File: src/rtl/btb_ctrl_if.sv
// Branch-target-buffer port bundle: fetch-side lookup, execute-side update, flush and status.
// master drives requests (fetch/execute/control); slave is the BTB controller.
interface btb_ctrl_if;
    localparam int unsigned PC_W = 32;

    logic            flush;
    logic [PC_W-1:0] lookup_pc;
    logic            pred_hit;
    logic            pred_taken;
    logic [PC_W-1:0] pred_target;
    logic            upd_en;
    logic [PC_W-1:0] upd_pc;
    logic            upd_taken;
    logic [PC_W-1:0] upd_target;
    logic            busy;

    modport master (
        output flush, lookup_pc, upd_en, upd_pc, upd_taken, upd_target,
        input  pred_hit, pred_taken, pred_target, busy
    );

    modport slave (
        input  flush, lookup_pc, upd_en, upd_pc, upd_taken, upd_target,
        output pred_hit, pred_taken, pred_target, busy
    );
endinterface

File: src/rtl/btb_ctrl.sv
// Direct-mapped branch target buffer with 2-bit direction counters.
// Combinational lookup; table is swept clear one entry per cycle after reset or flush.
module btb_ctrl #(
    parameter int unsigned IDX_W = 4
) (
    input  logic       CLK,
    input  logic       nRST,
    btb_ctrl_if.slave  bus
);
    localparam int unsigned ENTRIES = 1 << IDX_W;
    localparam int unsigned TAG_W   = 32 - IDX_W - 2;

    localparam logic [0:0] ST_INIT  = 1'b0;
    localparam logic [0:0] ST_READY = 1'b1;

    typedef struct packed {
        logic             valid;
        logic [TAG_W-1:0] tag;
        logic [31:0]      target;
        logic [1:0]       ctr;
    } entry_t;

    logic [0:0]       state_q;
    logic [0:0]       state_d;
    logic [IDX_W-1:0] sweep_q;
    logic [IDX_W-1:0] sweep_d;
    entry_t           tbl_q [ENTRIES];

    logic             ready;
    logic [IDX_W-1:0] l_idx;
    logic [TAG_W-1:0] l_tag;
    logic             l_hit;
    logic             l_taken;
    logic [IDX_W-1:0] u_idx;
    logic [TAG_W-1:0] u_tag;
    logic             u_hit;
    logic             wr_en;
    logic [IDX_W-1:0] wr_idx;
    entry_t           wr_data;

    // Byte offset within the instruction word never participates in indexing or tagging.
    logic unused_pc_lsbs;
    assign unused_pc_lsbs = ^{bus.lookup_pc[1:0], bus.upd_pc[1:0]};

    // Encoding: 00 SNT, 01 WNT, 11 ST, 10 WT; bit 1 is the predicted direction.
    function automatic logic [1:0] ctr_next(input logic [1:0] c, input logic taken);
        logic [1:0] n;
        case (c)
            2'b00:   n = taken ? 2'b01 : 2'b00;
            2'b01:   n = taken ? 2'b11 : 2'b00;
            2'b11:   n = taken ? 2'b11 : 2'b10;
            default: n = taken ? 2'b11 : 2'b00;
        endcase
        return n;
    endfunction

    assign ready = (state_q == ST_READY);
    assign l_idx = bus.lookup_pc[IDX_W+1:2];
    assign l_tag = bus.lookup_pc[31:IDX_W+2];
    assign u_idx = bus.upd_pc[IDX_W+1:2];
    assign u_tag = bus.upd_pc[31:IDX_W+2];

    // Lookup is masked until the sweep completes, so stale or unreset contents never leak.
    assign l_hit   = ready && tbl_q[l_idx].valid && (tbl_q[l_idx].tag == l_tag);
    assign l_taken = l_hit && tbl_q[l_idx].ctr[1];
    assign u_hit   = tbl_q[u_idx].valid && (tbl_q[u_idx].tag == u_tag);

    assign bus.pred_hit    = l_hit;
    assign bus.pred_taken  = l_taken;
    assign bus.pred_target = l_taken ? tbl_q[l_idx].target : 32'h0;
    assign bus.busy        = (state_q == ST_INIT);

    // Controller next state: flush always wins and restarts the sweep.
    always_comb begin
        state_d = state_q;
        sweep_d = sweep_q;
        if (bus.flush) begin
            state_d = ST_INIT;
            sweep_d = '0;
        end else if (state_q == ST_INIT) begin
            if (sweep_q == IDX_W'(ENTRIES - 1)) begin
                state_d = ST_READY;
                sweep_d = '0;
            end else begin
                sweep_d = sweep_q + IDX_W'(1);
            end
        end
    end

    always_ff @(posedge CLK or negedge nRST) begin
        if (!nRST) begin
            state_q <= ST_INIT;
            sweep_q <= '0;
        end else begin
            state_q <= state_d;
            sweep_q <= sweep_d;
        end
    end

    // Single table write port: sweep clear while initialising, otherwise resolved-branch update.
    always_comb begin
        wr_en   = 1'b0;
        wr_idx  = sweep_q;
        wr_data = '0;
        if (state_q == ST_INIT) begin
            wr_en = 1'b1;
        end else if (bus.upd_en && !bus.flush) begin
            wr_idx = u_idx;
            if (u_hit) begin
                wr_en       = 1'b1;
                wr_data     = tbl_q[u_idx];
                wr_data.ctr = ctr_next(tbl_q[u_idx].ctr, bus.upd_taken);
                if (bus.upd_taken) begin
                    wr_data.target = bus.upd_target;
                end
            end else if (bus.upd_taken) begin
                wr_en          = 1'b1;
                wr_data.valid  = 1'b1;
                wr_data.tag    = u_tag;
                wr_data.target = bus.upd_target;
                wr_data.ctr    = 2'b10;
            end
        end
    end

    always_ff @(posedge CLK) begin
        if (wr_en) begin
            tbl_q[wr_idx] <= wr_data;
        end
    end
endmodule
File: src/flat_wrapper.sv
// flat-port wrapper written by rule: the top's interface ports become plain ports
module btb_ctrl_flat 
#(
    parameter int unsigned IDX_W = 4
)
  (CLK, nRST, bus_flush, bus_lookup_pc, bus_upd_en, bus_upd_pc, bus_upd_taken, bus_upd_target, bus_pred_hit, bus_pred_taken, bus_pred_target, bus_busy);
  btb_ctrl_if bus_i ();
  input  logic CLK;
  input  logic nRST;
  input wire logic [$bits(bus_i.flush)-1:0] bus_flush;
  input wire logic [$bits(bus_i.lookup_pc)-1:0] bus_lookup_pc;
  input wire logic [$bits(bus_i.upd_en)-1:0] bus_upd_en;
  input wire logic [$bits(bus_i.upd_pc)-1:0] bus_upd_pc;
  input wire logic [$bits(bus_i.upd_taken)-1:0] bus_upd_taken;
  input wire logic [$bits(bus_i.upd_target)-1:0] bus_upd_target;
  output wire logic [$bits(bus_i.pred_hit)-1:0] bus_pred_hit;
  output wire logic [$bits(bus_i.pred_taken)-1:0] bus_pred_taken;
  output wire logic [$bits(bus_i.pred_target)-1:0] bus_pred_target;
  output wire logic [$bits(bus_i.busy)-1:0] bus_busy;
  assign bus_i.flush = bus_flush;
  assign bus_i.lookup_pc = bus_lookup_pc;
  assign bus_i.upd_en = bus_upd_en;
  assign bus_i.upd_pc = bus_upd_pc;
  assign bus_i.upd_taken = bus_upd_taken;
  assign bus_i.upd_target = bus_upd_target;
  assign bus_pred_hit = bus_i.pred_hit;
  assign bus_pred_taken = bus_i.pred_taken;
  assign bus_pred_target = bus_i.pred_target;
  assign bus_busy = bus_i.busy;
  btb_ctrl #(.IDX_W(IDX_W)) u_core (.CLK(CLK), .nRST(nRST), .bus(bus_i));
endmodule
File: config.mk
export PLATFORM = ihp-sg13g2
export DESIGN_NAME = btb_ctrl_flat
export DESIGN_NICKNAME = d
export VERILOG_FILES = /design/src/rtl/btb_ctrl_if.sv /design/src/rtl/btb_ctrl.sv /design/src/flat_wrapper.sv
export SDC_FILE = /design/constraint.sdc
export NUM_CORES = 1
export LEC_CHECK = 0
export BUFFER_PORTS_ARGS = -buffer_cell sg13g2_buf_1
export CORE_MARGIN = 20
export CORE_UTILIZATION = 35
export CTS_CLUSTER_DIAMETER = 40
export DETAILED_ROUTE_END_ITERATION = 8
export SYNTH_ARGS = -nofsm -noshare
export SYNTH_HDL_FRONTEND = slang
export SYNTH_SLANG_ARGS = --single-unit
File: constraint.sdc
create_clock -name CLK -period 7.2 [get_ports CLK]
set_input_delay 1.44 -clock CLK [delete_from_list [all_inputs] [get_ports CLK]]
set_output_delay 1.44 -clock CLK [all_outputs]
set_load 0.01 [all_outputs]
==> results.toml, run 1 <==
[power_and_ir_drop]
power.density_nw_per_um2 = 139
peakVddDrop_mv = 2.76
p_leak_nw = 11400
power_mw = 16.9

[clock_tree]
cts_hold_buffers = 0
clock_path_buffers = 4
cts.sinks = 981
cts_buffers = 254
root_buffer = "buf_16"
clk_latency_ns = 0.45
cts_resized = 0
post-cts-setup-buffers = 0
cts-htree-levels = 5
clk_pin_slew_ns = 0.02
cts_tree = "built"

[floorplanning]
die_h_um = 580
rows = 142
coreArea_um2 = 290000
start_util_pct = 35.2
die_x_um = 580
die_area_um2 = 336000
taps = 0
ioPinCount = 136

[yosys]
synth-seq-area-share_pct = 47.1
yosysMostFrequentCell = "mux2_1"
syn_area_um2 = 102000
ys_ff_latch = 981
postSynthCellCount = 3734
synthFlopType = "dfrbpq_1"
ys.warnings.count = 1
avgSynthCellArea_um2 = 27.3
synth_top_area_share_pct = 47.1
synth.cells.most_frequent = "mux2_1 (1,056), dfrbpq_1 (981), mux4_1 (556)"
synth_top_area_cell = "dfrbpq_1"
synthTopCellsByArea = "dfrbpq_1 (47%), mux4_1 (21%), mux2_1 (19%)"
synth_cell_type_count = 37

[run_status]
violations = "fanout limit"
status = "finished, violations left"

[global_routing]
grt_pass1_vias = 37500
track_usage_pct = 8.48
grt_overflow = 0
grt_pass1_wl_um = 324000
grt_max_degree = 17
grt_antenna_before_repair = 2

[setup_path]
crit_required_ns = 5.76
path_delay_family = "buffers and inverters"
crit_type = "in -> out"
worstSetupStartpointType = "input pin"
path_buf_inv = 9
slowest_stage = "buf_1"
cp_cell_sequence = "buf_1, buf_2, buf_2, buf_1, mux4_1, mux4_1, xnor2_1, nand3_1, nor4_1, nand4_1, inv_1, nand2_1, buf_2, buf_2, buf_1, nor2b_1, buf_1"
arrival_ns = 4.87
endpoint_kind = "output pin"
cp.depth = 17
max_stage_delay_ns = 0.39
cp_max_fo = 8
reg2reg_depth = 15

[cells_and_area]
finalInstanceArea_um2 = 121000
nets = 5281
drive_gt1_share_pct = 8.67
area_growth_syn_to_layout_pct = 19.2
diodes = 0
postLayoutCoreUtil_pct = 41.9

[timing]
rsz0062_at_grt = "false"
relSlewSlack_pct = 71.2
layout_min_cycle_time_ns = 6.31
period_share_pct = 87.6
slew_violations = 0
setup_viol = 0
tightest_slew_ns = 0.722
final_hold_viol_count = 0
fmax_mhz = 159
setup_tns_ns = 0
fanout_violations = 1
clock-skew-final_ns = 0.0198

[worst_hold_path]
hp-class = "reg -> reg"
whs_path_depth = 2

[place]
dpl.hpwl_um = 168000
routabilityCongestion = 0.487
placed_cell_area_um2 = 107000
portBuffers = 131

[detailed_routing]
drt_first_pass_iters = 5
routed-via-count = 34800
wl_per_cell_um = 42.1
wl_um = 225000
via_per_inst = 6.51
antenna_left = 0
drt_iter0_markers = 1703
drc_errors = 0

[job]
cap_violations = 0
-- metrics by stage --
stage / setup WS [ns] / std cells / hold slack, ns
after floorplan: 2.46 / 4709 / 0.276
after global placement: 0.725 / 4924 / 0.297
after detailed placement: 0.756 / 4924 / 0.303
after CTS: 0.756 / 5353 / 0.309
after global routing: 0.553 / 5353 / 0.320
final: 0.895 / 5353 / 0.313
-- per-layer routing --
layer   wire length [um]  vias to the layer above  global-route usage (%)
Metal1                 -                    17600                       -
Metal2            114000                    16700                    19.7
Metal3            107000                      593                    14.6
Metal4              4510                        4                   0.112
Metal5                 9                        -                       0
-- area by class of cell --
class	count	area [um2]
inverter	32	178
multi-input combinational	2266	46500
clock inverter	103	797
fill	16300	168000
tie	976	7080
sequential	981	48100
timing repair buffer	669	5000
clock buffer	326	13900
-- worst min-delay path, stage by stage (launching register included) --
cell and delay [ns]:
dfrbpq_1 0.18, inv_1 0.04, o21ai_1 0.05
-- flip-flops by register name, indices dropped and copies added (netlist names) --
name,flops
u_core.sweep_q,4
u_core.tbl_q,976
u_core.ready,1
-- final timing paths --
kind / start / to / slack (ns)
worst max-delay path: bus_lookup_pc[4] / bus_pred_target[14] / 0.89
worst min-delay path: u_core.tbl_q[12][60]$_DFFE_PP_ / u_core.tbl_q[12][60]$_DFFE_PP_ / 0.31
worst max register to register: u_core.tbl_q[3][53]$_DFFE_PP_ / u_core.tbl_q[4][19]$_DFFE_PP_ / 3.31
worst min register to register: u_core.tbl_q[12][60]$_DFFE_PP_ / u_core.tbl_q[12][60]$_DFFE_PP_ / 0.31
max in group asynchronous: nRST / u_core.sweep_q[3]$_DFFE_PN0P_ / 5.90
min in group asynchronous: nRST / u_core.ready$_DFF_PN0_ / 1.28
-- placed cells by master, fill, tap and decap left out, types with 26 or more instances in the layout --
| master | count |
|---|---|
| buf_1 | 613 |
| nand2_1 | 144 |
| inv_1 | 61 |
| inv_4 | 29 |
| dfrbpq_1 | 981 |
| buf_16 | 284 |
| buf_2 | 49 |
| nand3_1 | 58 |
| tiehi | 976 |
| nor2b_1 | 39 |
| xnor2_1 | 32 |
| and2_1 | 43 |
| nor2_1 | 62 |
| o21ai_1 | 90 |
| inv_2 | 45 |
| buf_8 | 43 |
| mux2_1 | 1056 |
| mux4_1 | 556 |
| nor3_1 | 26 |
-- report_power, final --
group | switching, mW | total [mW] | internal [mW]
clock | 2.39 | 8.62 | 6.22
combinational | 0.371 | 0.834 | 0.462
sequential | 0.0120 | 7.43 | 7.41
-- kinds of logic (layout without fill, tap and decap cells) --
logic type	count (synthesis)	after routing	synth area share (%)
mux	1612	1612	39.6
flops	981	981	47.1
buf+inv	486	1130	7.26
simple gates	474	474	4.08
compound gates	132	132	1.26
xor+xnor	48	48	0.683
other cells	1	976	0.00712
Note: power is estimated with default switching activity, not from simulation.
==> inputs of run 2 (changes only) <==
--- a/config.mk
+++ b/config.mk
@@ -7,9 +7,10 @@
 export LEC_CHECK = 0
 export BUFFER_PORTS_ARGS = -buffer_cell sg13g2_buf_1
 export CORE_MARGIN = 20
-export CORE_UTILIZATION = 35
+export CORE_UTILIZATION = 62
 export CTS_CLUSTER_DIAMETER = 40
 export DETAILED_ROUTE_END_ITERATION = 8
+export PLACE_DENSITY = 0.89
 export SYNTH_ARGS = -nofsm -noshare
 export SYNTH_HDL_FRONTEND = slang
 export SYNTH_SLANG_ARGS = --single-unit
==> run 2 against run 1 <==
Effect of this change:
- the flow still finishes with violations (fanout limit)
- first-iteration DRC count rose by 99%
- design area down 1.7%
- non-clock buffer count is 6 lower
==> results.toml, run 2 (synthesis results as in run 1) <==
[setup_path]
path_delay_family = "buffers and inverters"
reg2reg_depth = 14
crit_required_ns = 5.76
crit_type = "in -> out"
cpMostUsedCell = "buf_1"
startpoint = "bus_lookup_pc[4]"
regToRegEndpoint = "u_core.tbl_q[4][46]$_DFFE_PP_"
rrSetupSlack_ns = 3.43
cp_cell_sequence = "buf_1, buf_1, buf_1, buf_1, mux4_1, mux4_1, xor2_1, nor4_1, nand4_1, inv_1, nand2_1, buf_2, nor2b_1, buf_1"
endpoint = "bus_pred_target[9]"
endpoint_kind = "output pin"
r2r-start = "u_core.tbl_q[0][43]$_DFFE_PP_"
arrival_ns = 5.16
worstSetupStartpointType = "input pin"
slowest_stage = "nand2_1"
path_buf_inv = 7
cp.depth = 14
cp_max_fo = 8
max_stage_delay_ns = 0.66

[global_routing]
grt_antenna_before_repair = 0
grt_pass1_wl_um = 338000
busiest_layer = "Metal2"
grt_max_degree = 17
use_metal2_pct = 37.5
grt_pass1_vias = 38700
use_metal4_pct = 1.77
grt_overflow = 0
track_usage_pct = 14.9
gr-usage-metal3_pct = 22.1

[timing]
period_share_pct = 91.7
tightest_slew_ns = 0.811
layout_min_cycle_time_ns = 6.60
final_hold_viol_count = 0
slew_violations = 0
fanout_violations = 1
relSlewSlack_pct = 67.7
fmax_mhz = 151
setup_tns_ns = 0
rsz0062_at_grt = "false"
clock-skew-final_ns = 0.0201
setup_viol = 0

[floorplanning]
die_h_um = 446
start_util_pct = 62.8
ioPinCount = 136
coreArea_um2 = 162000
die_x_um = 446
die_area_um2 = 198000
rows = 106
taps = 0

[power_and_ir_drop]
p_leak_nw = 3730
p_sw_mw = 2.62
power.density_nw_per_um2 = 134
clockPowerShare_pct = 48.2
internal-power_mw = 13.3
peakVddDrop_mv = 1.59
switching_share_pct = 16.4
pwr-share-comb_pct = 5.3
p_seq_share_pct = 46.6

[place]
placed_cell_area_um2 = 107000
portBuffers = 131
dpl.hpwl_um = 154000
dp_cells = 4918
routabilityCongestion = 0.516

[clock_tree]
clock_path_buffers = 4
cts_buffers = 224
cts_resized = 0
post-cts-setup-buffers = 0
cts_hold_buffers = 0
clk_latency_ns = 0.43
cts_tree = "built"
cts-htree-levels = 5
root_buffer = "buf_16"
cts.sinks = 981
clk_pin_slew_ns = 0.02

[cells_and_area]
finalInstanceArea_um2 = 119000
diodes = 0
n_fill_cell = 5558
area_growth_syn_to_layout_pct = 17.2
largest_register_ffs = 976
nets = 5245
final_cell_mix = "mux2_1 (1,056), dfrbpq_1 (981), tiehi (976)"
top_register = "u_core.tbl_q"
layout.cells.non_filler = 5281
drive_gt1_share_pct = 6.93
final_common_cell = "mux2_1"

[detailed_routing]
via_per_inst = 7.33
wl_um = 234000
drt_first_pass_iters = 5
drc_errors = 0
drt_iter0_markers = 3392
antenna_left = 0
routed-via-count = 38700
wl_per_cell_um = 44.3

[job]
cap_violations = 0

[worst_hold_path]
hp-class = "reg -> reg"

[run_status]
violations = "fanout limit"
status = "finished, violations left"
==> run 2: changes by cell type in the layout (fill, tap and decap cells not counted), sizes merged <==
cell	previous run	this run
buf	995	944
inv	135	114
==> run 2: worst min path at each step <==
stage,startpoint,to,depth (start not counted)
floorplan,u_core.tbl_q[13][1]$_DFFE_PP_,u_core.tbl_q[13][1]$_DFFE_PP_,2
global placement,u_core.tbl_q[3][60]$_DFFE_PP_,u_core.tbl_q[3][60]$_DFFE_PP_,2
detailed placement,u_core.tbl_q[13][1]$_DFFE_PP_,u_core.tbl_q[13][1]$_DFFE_PP_,2
CTS,u_core.tbl_q[13][1]$_DFFE_PP_,u_core.tbl_q[13][1]$_DFFE_PP_,2
global route,u_core.tbl_q[13][1]$_DFFE_PP_,u_core.tbl_q[13][1]$_DFFE_PP_,2
finish,u_core.tbl_q[3][60]$_DFFE_PP_,u_core.tbl_q[3][60]$_DFFE_PP_,2
==> run 2: per-stage QoR <==
stage               util (%)  hold WS [ns]  total power [mW]  setup slack [ns]
CTS                     73.6         0.306              15.9             0.554
global placement        65.7         0.296              8.27             0.812
global route            73.6         0.326              16.2             0.339
detailed placement      65.7         0.300              8.28             0.729
finish                  73.6         0.310              15.9             0.597
floorplan                  -         0.276              8.17              2.46
==> run 2: final cells by class <==
type                       instances  area, um2  area share (%)
clock buffer                     281      12200            10.2
inverter                          32        178           0.149
clock inverter                    82        615           0.515
tie                              976       7080            5.93
multi-input combinational       2266      46500            38.9
sequential                       981      48100            40.2
timing repair buffer             663       4870            4.08
==> run 2: worst min-delay path, stage by stage (launching register included) <==
cell and delay, ns:
dfrbpq_1 0.19, nand3_1 0.05, o21ai_1 0.04
==> run 2: metal layers <==
metal   routed length (um)  vias up
Metal5                 637        -
Metal4               19800       73
Metal3               96400     2371
Metal2              117000    18700
Metal1                   -    17500
==> run 2: power groups by stage <==
stage               clock network, mW  registers (mW)  logic [mW]
global route                     7.88            7.43       0.866
CTS                              7.64            7.43       0.807
global placement                    0            7.48       0.791
detailed placement                  0            7.48       0.797
floorplan                           0            7.48       0.692
finish                           7.68            7.43       0.839
